--- src/rtl/up_down_counter_mod.sv ---
// up_down_counter_mod: up/down counter over 0..MOD_MAX with programmable step,
// wrap or saturate boundary handling, synchronous load, count enable,
// boundary decode, and overflow/underflow event pulses with sticky flags.
module up_down_counter_mod #(
  parameter int unsigned WIDTH     = 4,
  parameter int unsigned MOD_MAX   = 2**WIDTH-1,
  parameter int unsigned RESET_VAL = 0
) (
  input  logic             clk,
  input  logic             reset,
  input  logic             en,
  input  logic             upordown,
  input  logic [WIDTH-1:0] step,
  input  logic             sat_mode,
  input  logic             load,
  input  logic [WIDTH-1:0] load_val,
  input  logic             clr_flags,
  output logic [WIDTH-1:0] count,
  output logic             at_max,
  output logic             at_min,
  output logic             ovf,
  output logic             unf,
  output logic             ovf_sticky,
  output logic             unf_sticky
);

  // Arithmetic runs one bit wider than the count so sums never truncate.
  localparam logic [WIDTH:0]   C_MAX   = (WIDTH+1)'(MOD_MAX);
  localparam logic [WIDTH:0]   C_WRAP  = (WIDTH+1)'(MOD_MAX + 1);
  localparam logic [WIDTH-1:0] C_MAX_W = WIDTH'(MOD_MAX);
  localparam logic [WIDTH-1:0] C_RST   = WIDTH'(RESET_VAL);

  logic [WIDTH-1:0] r_count;
  logic             r_ovf;
  logic             r_unf;
  logic             r_ovf_sticky;
  logic             r_unf_sticky;

  logic [WIDTH:0]   w_cnt_ext;
  logic [WIDTH:0]   w_s_ext;
  logic [WIDTH:0]   w_sum;
  logic [WIDTH-1:0] w_count_nxt;
  logic             w_ovf_nxt;
  logic             w_unf_nxt;

  // Widened operands: count, step clamped to MOD_MAX, and their sum.
  always_comb begin
    w_cnt_ext = {1'b0, r_count};
    w_s_ext   = ({1'b0, step} > C_MAX) ? C_MAX : {1'b0, step};
    w_sum     = w_cnt_ext + w_s_ext;
  end

  // Next count and event selection: load beats enable beats hold.
  always_comb begin
    w_count_nxt = r_count;
    w_ovf_nxt   = 1'b0;
    w_unf_nxt   = 1'b0;
    if (load) begin
      w_count_nxt = ({1'b0, load_val} > C_MAX) ? C_MAX_W : load_val;
    end else if (en) begin
      if (upordown) begin
        if (w_sum > C_MAX) begin
          w_ovf_nxt   = 1'b1;
          w_count_nxt = sat_mode ? C_MAX_W : WIDTH'(w_sum - C_WRAP);
        end else begin
          w_count_nxt = WIDTH'(w_sum);
        end
      end else begin
        if (w_s_ext > w_cnt_ext) begin
          w_unf_nxt   = 1'b1;
          w_count_nxt = sat_mode ? '0 : WIDTH'(w_cnt_ext + C_WRAP - w_s_ext);
        end else begin
          w_count_nxt = WIDTH'(w_cnt_ext - w_s_ext);
        end
      end
    end
  end

  // Count, event pulses and sticky flags; a new event beats clr_flags.
  always_ff @(posedge clk or negedge reset) begin
    if (!reset) begin
      r_count      <= C_RST;
      r_ovf        <= 1'b0;
      r_unf        <= 1'b0;
      r_ovf_sticky <= 1'b0;
      r_unf_sticky <= 1'b0;
    end else begin
      r_count      <= w_count_nxt;
      r_ovf        <= w_ovf_nxt;
      r_unf        <= w_unf_nxt;
      r_ovf_sticky <= (r_ovf_sticky & ~clr_flags) | w_ovf_nxt;
      r_unf_sticky <= (r_unf_sticky & ~clr_flags) | w_unf_nxt;
    end
  end

  // Boundary decode looks at the registered count only.
  always_comb begin
    count      = r_count;
    at_max     = (r_count == C_MAX_W);
    at_min     = (r_count == '0);
    ovf        = r_ovf;
    unf        = r_unf;
    ovf_sticky = r_ovf_sticky;
    unf_sticky = r_unf_sticky;
  end

endmodule

--- config.mk ---
export PLATFORM = asap7
export DESIGN_NAME = up_down_counter_mod
export DESIGN_NICKNAME = d
export VERILOG_FILES = /design/src/rtl/up_down_counter_mod.sv
export SDC_FILE = /design/constraint.sdc
export NUM_CORES = 1
export LEC_CHECK = 0
export BUFFER_PORTS_ARGS = -buffer_cell BUFx4_ASAP7_75t_R
export CAP_MARGIN = 40
export CORE_MARGIN = 1
export CORE_UTILIZATION = 45
export CORNER = WC
export CTS_BUF_LIST = BUFx8_ASAP7_75t_R
export DETAILED_ROUTE_END_ITERATION = 6
export PLACE_DENSITY = 0.79
export SLEW_MARGIN = 5
export SYNTH_ARGS = -nofsm -noshare
export SYNTH_HDL_FRONTEND = slang
export SYNTH_SLANG_ARGS = --single-unit
--- constraint.sdc ---
# times in ps, capacitances in fF
create_clock -name clk -period 452 [get_ports clk]
set_clock_uncertainty 5 [all_clocks]
set_input_delay 113 -clock clk [delete_from_list [all_inputs] [get_ports clk]]
set_output_delay 113 -clock clk [all_outputs]
set_load 2 [all_outputs]
==> results_dict.tcl, run 1 <==
set metrics [dict create \
    status "finished, violations left" \
    drt-total-wl_um 212 \
    clk_latency_ps 58 \
    synth_area_sq_um 10.3 \
    drive_gt1_frac 0.600 \
    synth_area_leaders "DFFASRHQNx1 30%, FAx1 6.0%, INVx1 5.5%, MAJx2 5.1%, AO21x1 4.3%" \
    drcViolationCount 0 \
    irDropWorstVdd_mv 2.29 \
    finalSetupViolCount 5 \
    hp-class "in2async" \
    overflow 0 \
    worstSetupEndpointType "flop" \
    htreeDepth 1 \
    initial_core_util 0.471 \
    drt-initial-drc-count 16 \
    rows 17 \
    die_w_um 6.78 \
    failed_checks "negative setup slack" \
    reg2regPathDepth 9 \
    crit_type "reg2reg" \
    core_area_sq_um 21.8 \
    cts_num_sinks 8 \
    synth.distinct_cells 32 \
    final_cell_mix "23 x BUFx4, 13 x BUFx2, 11 x INVx1" \
    leakage_nw 179 \
    synth_top_area_share 0.295 \
    clockBufferDepth 2 \
    io_pins 25 \
    synth_comb_area_leader "compound AO/OA/AOI/OAI gates" \
    cts_tree "built" \
    r2r_slack_ps -39 \
    grt_pass1_wl_um 349 \
    area_delta_synth_final_pct 56.5 \
    finalHoldViolCount 0 \
    final_nets 150 \
    period_minus_slack_ps 491 \
    rr_endpoint "count[2]" \
    final_common_cell "BUFx4" \
    dp_hpwl_um 187 \
    critPathMaxFanout 4 \
    synth_compound_area_frac 0.240 \
    clkTransAtPathRegs_ps 15 \
    ys_ff_latch 8 \
    yosysTopAreaCell "DFFASRHQNx1" \
    num_vias 855 \
    pwr_density_cell_mw_per_mm2 5670 \
    synthXorXnorAreaFrac 0.0794 \
    regArea_sq_um 3.03 \
    fillers 136 \
    cts_inserted_buffers 3 \
    ant_nets 0 \
    first_pass_iters 4 \
    dieArea_sq_um 46.0 \
    clock.fmax_mhz 2040 \
    slew_viol_final 0 \
    critPathArrivalTime_ps 515 \
    synthAdderAreaFrac 0.111 \
    synth.avg_cell_area_sq_um 0.132 \
    finalSetupTns_ps -134 \
    critical_path_required_ps 476 \
    post-route-util 0.737 \
    grt_usage 0.0631 \
    place_congestion 0.477 \
    die_h_um 6.78 \
    timing.final.crit_share 1.09 \
    post-place-ws_ps -87.8 \
    setup_ws_ps -38.6 \
    slew_headroom 0.634 \
    multi_input_area_sq_um 6.27 \
    rsz0062_at_grt "true" \
    synth_simple_gate_area_frac 0.174 \
    drv_cap 0 \
    io_buffers 24 \
    reg2reg_from "count[0]" \
    grt_max_degree 9 \
    yosys_warnings 1 \
    whs_ps 51.4 \
    worst_setup_path_start_kind "flop" \
    tightest_slew_ps 117 \
    synth-seq-area-share 0.295 \
    routedWlPerCell_um 1.29 \
    synthCells 78 \
    cts_hold_buf 0 \
    root_buffer "BUFx8" \
    avgViaCountPerCell 5.21 \
    diodes 0 \
    first_global_vias 891 \
]
==> where the power goes <==
part           switching (W)  leakage, nW  internal [W]
Sequential        0.00000299         17.3     0.0000156
Clock             0.00000541         9.90     0.0000175
Combinational      0.0000207          152     0.0000288
Total              0.0000291          179     0.0000619
==> worst max-delay path by stage <==
stage	startpoint	endpoint	slack [ps]	depth (start not counted)
floorplan	count[0]	count[3]	-62	10
global placement	step[1]	count[2]	-80	10
detailed placement	step[1]	count[2]	-88	10
CTS	count[1]	count[2]	-35	9
global route	count[0]	count[1]	-50	10
finish	count[0]	count[2]	-39	9
==> worst max-delay path, stage by stage (launching register included) <==
cell and delay [ps]:
DFFASRHQNx1 98, BUFx3 44, NAND2x2 25, FAx1 40
MAJx2 54, MAJx2 46, AOI211x1 40, AND4x1 53
AO221x1 31, AO21x2 25
==> flip-flops by register name, indices dropped and copies added (netlist names) <==
name        flops
ovf_sticky      1
count           4
unf_sticky      1
ovf             1
unf             1
==> area by class of cell <==
class	count	share of cell area
multi-input cells	51	0.390
repair buffers	44	0.256
flip-flops and latches	8	0.189
well taps	34	0.0617
inverters	16	0.0499
clock buffers	3	0.0326
tie cells	8	0.0218
==> repair_timing <==
item                       CTS  global route
setup buffers                2             3
setup endpoints to repair    5             6
resized for setup            4             7
pin swaps                    2             1
==> Yosys cell counts <==
cell type and instances:
AND2x2 4, AND3x1 4, AND4x1 1, AND4x2 1, AO21x1 5, AO21x2 1
AO221x1 2, AO221x2 1, AO22x1 1, AOI211x1 1, AOI221x1 2, BUFx2 1
BUFx6f 1, DFFASRHQNx1 8, FAx1 3, INVx1 13, INVx2 2, INVx4 1
MAJx2 4, NAND2x1 2, NAND2x2 1, NOR2x1 2, OA211x2 2, OA21x2 4
OAI21x1 1, OR2x2 2, OR3x1 1, OR4x2 1, TIEHIx1 1, XNOR2x1 1
XNOR2x2 2, XOR2x2 2
==> metal layers <==
layer,GRT usage,routed length (um),share of wire,up-vias
M2,0.109,68,0.32,451
M1,-,-,-,353
M5,0.0355,11,0.052,0
M4,0.0241,21,0.099,12
M7,0,0,0,-
M6,0,0,0,0
M3,0.139,109,0.51,39
==> per-stage QoR <==
stage          total power [W]  cell area, sq um  std cells
6_report             0.0000912              16.1        164
5_1_grt              0.0000945              16.1        164
4_1_cts              0.0000890              15.7        161
3_5_place_dp         0.0000648              14.9        156
3_3_place_gp         0.0000644              14.9        156
2_1_floorplan        0.0000494              10.6         85
==> cells by family (layout without fill, tap and decap cells) <==
family | Yosys count | count (layout)
AO/OA/AOI/OAI | 20 | 20
AND/OR/NAND/NOR | 19 | 19
buffers and inverters | 18 | 63
flip-flops | 8 | 8
adder cells (fa/ha/maj) | 7 | 7
XOR/XNOR | 5 | 5
other | 1 | 8
(Power assumes the default switching activity.)
==> run 2, diff against run 1 <==
Settings changed: SETUP_SLACK_MARGIN set to 50.0.
==> results_dict.tcl, run 2 (synthesis results as in run 1) <==
set metrics [dict create \
    status "finished, violations left" \
    failed_checks "negative setup slack" \
    grt_pass1_wl_um 379 \
    drcViolationCount 0 \
    avgViaCountPerCell 5.32 \
    place_congestion 0.476 \
    internal_power_w 0.0000665 \
    drt-total-wl_um 230 \
    fin_cells 169 \
    slew_viol_final 0 \
    finalSetupTns_ps -166 \
    leakage_nw 199 \
    period_minus_slack_ps 491 \
    clkPwrFrac 0.236 \
    clockBufferDepth 2 \
    post-route-util 0.777 \
    setup_ws_ps -39.1 \
    initial_core_util 0.471 \
    routedWlPerCell_um 1.36 \
    cts_inserted_buffers 3 \
    rsz0062_at_grt "true" \
    drt-initial-drc-count 7 \
    final_nets 155 \
    critical_path_required_ps 477 \
    finalSetupViolCount 6 \
    dp_hpwl_um 182 \
    cts_tree "built" \
    final_common_cell "BUFx4" \
    timing.final.crit_share 1.09 \
    worstSetupEndpointType "flop" \
    core_area_sq_um 21.8 \
    placed_cells_incl_taps 156 \
    worst_setup_path_start_kind "flop" \
    root_buffer "BUFx8" \
    io_buffers 24 \
    first_global_vias 942 \
    regArea_sq_um 3.03 \
    p_comb_frac 0.573 \
    clk_latency_ps 58 \
    multi_input_area_sq_um 6.27 \
    drv_cap 0 \
    rows 17 \
    drive_gt1_frac 0.615 \
    diodes 0 \
    overflow 0 \
    reg2regPathDepth 9 \
    die_w_um 6.78 \
    clock.fmax_mhz 2040 \
    final_cell_mix "20 x BUFx4, 11 x INVx1, 10 x BUFx3, 10 x BUFx2, 9 x BUFx6f" \
    area_delta_synth_final_pct 64.8 \
    dieArea_sq_um 46.0 \
    critPathMaxFanout 4 \
    crit_type "reg2reg" \
    pwr_density_cell_mw_per_mm2 5760 \
    grt_usage 0.0674 \
    slew_headroom 0.631 \
    sw_frac_of_total 0.316 \
    io_pins 25 \
    hp-class "in2async" \
    clkTransAtPathRegs_ps 15 \
    p_switching_w 0.0000308 \
    fillers 113 \
    first_pass_iters 4 \
    num_vias 899 \
    cts_num_sinks 8 \
    largest_reg_flops 4 \
    htreeDepth 1 \
    irDropWorstVdd_mv 2.86 \
    die_h_um 6.78 \
    reg2reg_from "count[0]" \
    tightest_slew_ps 118 \
    crit_start "count[0]" \
    p_seq_frac 0.191 \
    critPathArrivalTime_ps 516 \
    ant_nets 0 \
    whs_ps 51.3 \
    finalHoldViolCount 0 \
    grt_max_degree 9 \
]
==> run 2: timing repair <==
action                                  CTS  global route
gates resized for setup                  21             9
endpoints found under the setup margin   11            12
endpoints found under the hold margin     0             0
hold buffers                              0             0
pin swaps                                 5             2
setup buffers                             8             2
==> run 2: metal layers <==
| layer | wire (um) | global-route usage | vias to the layer above |
|---|---|---|---|
| M1 | - | - | 363 |
| M2 | 72 | 0.123 | 479 |
| M3 | 122 | 0.149 | 46 |
| M4 | 24 | 0.0231 | 11 |
| M5 | 11 | 0.0315 | 0 |
| M6 | 0 | 0 | 0 |
| M7 | 0 | 0 | - |
==> run 2: per-stage QoR <==
stage	setup slack [ps]	total power, W	instance area, sq um
after detailed placement	-85.3	0.0000648	14.9
final	-39.1	0.0000976	16.9
after global placement	-79.7	0.0000644	14.9
after global routing	-49.1	0.000101	16.9
after CTS	-32.6	0.0000942	16.6
after floorplan	-62.2	0.0000494	10.6
==> run 2: power by group through the flow <==
stage	Clock, W	Sequential, W	Combinational (W)
2_1_floorplan	0	0.0000183	0.0000311
3_3_place_gp	0	0.0000188	0.0000456
3_5_place_dp	0	0.0000188	0.0000460
4_1_cts	0.0000231	0.0000187	0.0000524
5_1_grt	0.0000235	0.0000189	0.0000581
6_report	0.0000231	0.0000187	0.0000558
==> run 2: final cells by class <==
cell class / instances / share of cell area
Tie cell: 8 / 0.0207
Tap cell: 34 / 0.0585
Clock buffer: 3 / 0.0310
Inverter: 16 / 0.0482
Sequential cell: 8 / 0.179
Timing Repair Buffer: 49 / 0.293
Multi-Input combinational cell: 51 / 0.370
==> run 2: critical path, stage by stage (launching register included) <==
cell	delay [ps]
DFFASRHQNx1	99
BUFx3	44
NAND2x2	26
FAx1	41
MAJx2	53
MAJx2	45
AOI211x1	40
AND4x1	52
AO221x1	30
AO21x2	25
==> run 2: worst paths after layout <==
path                            slack, ps    endpoint
max in group asynchronous             378    count[3]
worst max register to register        -39    count[2]
worst max-delay path                  -39    count[2]
min in group clk                       95  ovf_sticky
worst min register to register         95  ovf_sticky
worst min-delay path                   51    count[0]
==> run 3, diff against run 2 <==
Settings changed: CORE_MARGIN 1 to 1.2, GPL_TIMING_DRIVEN set to 0, SKIP_CTS_REPAIR_TIMING set to 1.
==> results_dict.tcl, run 3 (synthesis results as in run 1) <==
set metrics [dict create \
    status "finished, violations left" \
    failed_checks "negative setup slack" \
    finalHoldViolCount 0 \
    die_h_um 7.18 \
    slew_viol_final 0 \
    clk_latency_ps 58 \
    clock.fmax_mhz 1900 \
    drcViolationCount 0 \
    timing.final.crit_share 1.17 \
    initial_core_util 0.477 \
    cts_num_sinks 8 \
    diodes 0 \
    crit_buf_inv 2 \
    finalSetupTns_ps -281 \
    post-place-ws_ps -92.8 \
    cts_tree "built" \
    io_buffers 23 \
    critPathArrivalTime_ps 547 \
    critPathMaxFanout 5 \
    drt-total-wl_um 205 \
    place_congestion 0.461 \
    drv_cap 0 \
    finalSetupViolCount 6 \
    drt-initial-drc-count 16 \
    cts_inserted_buffers 3 \
    avgViaCountPerCell 5.48 \
    final_common_cell "BUFx4" \
    final_nets 139 \
    final_cell_mix "23 x BUFx4, 12 x INVx1, 8 x DFFASRHQNx1, 8 x TIEHIx1, 7 x BUFx2" \
    setup_ws_ps -75.1 \
    fillers 131 \
    grt_pass1_wl_um 332 \
    cp_slowest_stage_delay_ps 123 \
    first_pass_iters 2 \
    rows 17 \
    rsz0062_at_grt "true" \
    dieArea_sq_um 51.5 \
    irDropWorstVdd_mv 2.75 \
    core_area_sq_um 21.6 \
    period_minus_slack_ps 527 \
    clkTransAtPathRegs_ps 15 \
    ant_nets 0 \
    drive_gt1_frac 0.555 \
    io_pins 25 \
    critical_path_required_ps 472 \
    hp-class "in2async" \
    worst_setup_path_start_kind "flop" \
    crit_type "reg2reg" \
    path_cells "INVx2 > NAND2x2 > FAx1 > FAx1 > XNOR2x2 > XNOR2x1 > AO21x1 > AOI221x1 > BUFx3 > AOI221x1" \
    drt-m2-wl_um 70 \
    routedWlPerCell_um 1.34 \
    tightest_slew_ps 119 \
    slew_headroom 0.628 \
    first_global_vias 801 \
    cp_slowest_cell "DFFASRHQNx1" \
    wl_m4_um 17 \
    root_buffer "BUFx8" \
    htreeDepth 1 \
    overflow 0 \
    leakage_nw 164 \
    worstSetupEndpointType "flop" \
    area_delta_synth_final_pct 47.2 \
    dp_hpwl_um 177 \
    die_w_um 7.18 \
    crit_family "flip-flops" \
    grt_max_degree 9 \
    grt_usage 0.0510 \
    m3_length_um 106 \
    pwr_density_cell_mw_per_mm2 5720 \
    num_vias 838 \
    largest_reg_flops 4 \
    clockBufferDepth 2 \
]
==> run 3: cell count changes in the layout (fill, tap and decap cells not counted), sizes merged <==
| cell | previous run | this run |
|---|---|---|
| BUF | 52 | 36 |
==> run 3: path summary, 6_finish.rpt <==
check	slack, ps	to	startpoint	depth (start not counted)
max reg2reg	-75	count[3]	count[0]	10
max in group asynchronous	379	ovf	reset	1
min	51	count[1]	reset	1
min in group clk	96	unf_sticky	unf_sticky	2
max	-75	count[3]	count[0]	10
min reg2reg	96	unf_sticky	unf_sticky	2
==> run 3: cell type report <==
class	instances	area (sq um)	area share
Sequential cell	8	3.03	0.200
Tap cell	34	0.991	0.0655
Multi-Input combinational cell	51	6.27	0.414
Clock buffer	3	0.525	0.0347
Buffer	2	0.219	0.0145
Timing Repair Buffer	31	2.96	0.196
Tie cell	8	0.350	0.0231
Inverter	16	0.787	0.0520
==> run 3: report_power, final <==
part | internal, W | switching, W
clock network | 0.0000175 | 0.00000549
logic | 0.0000252 | 0.0000198
registers | 0.0000156 | 0.00000271
total | 0.0000583 | 0.0000280
==> run 3: layer usage <==
metal,track usage,up-vias,share of wire
M1,-,331,-
M2,0.0959,447,0.34
M3,0.109,44,0.52
M4,0.0180,16,0.083
M5,0.0269,0,0.054
M6,0,0,0
M7,0,-,0
==> run 3: through the flow <==
stage | instance area (sq um) | power, W | cells | hold WS, ps | util
after floorplan | 10.6 | 0.0000494 | 85 | 79.8 | -
after global placement | 13.9 | 0.0000600 | 142 | 95.3 | 0.646
after detailed placement | 13.9 | 0.0000606 | 142 | 96.7 | 0.646
after CTS | 14.5 | 0.0000837 | 145 | 51.7 | 0.671
after global routing | 15.1 | 0.0000899 | 153 | 51.6 | 0.702
final | 15.1 | 0.0000865 | 153 | 51.2 | 0.702
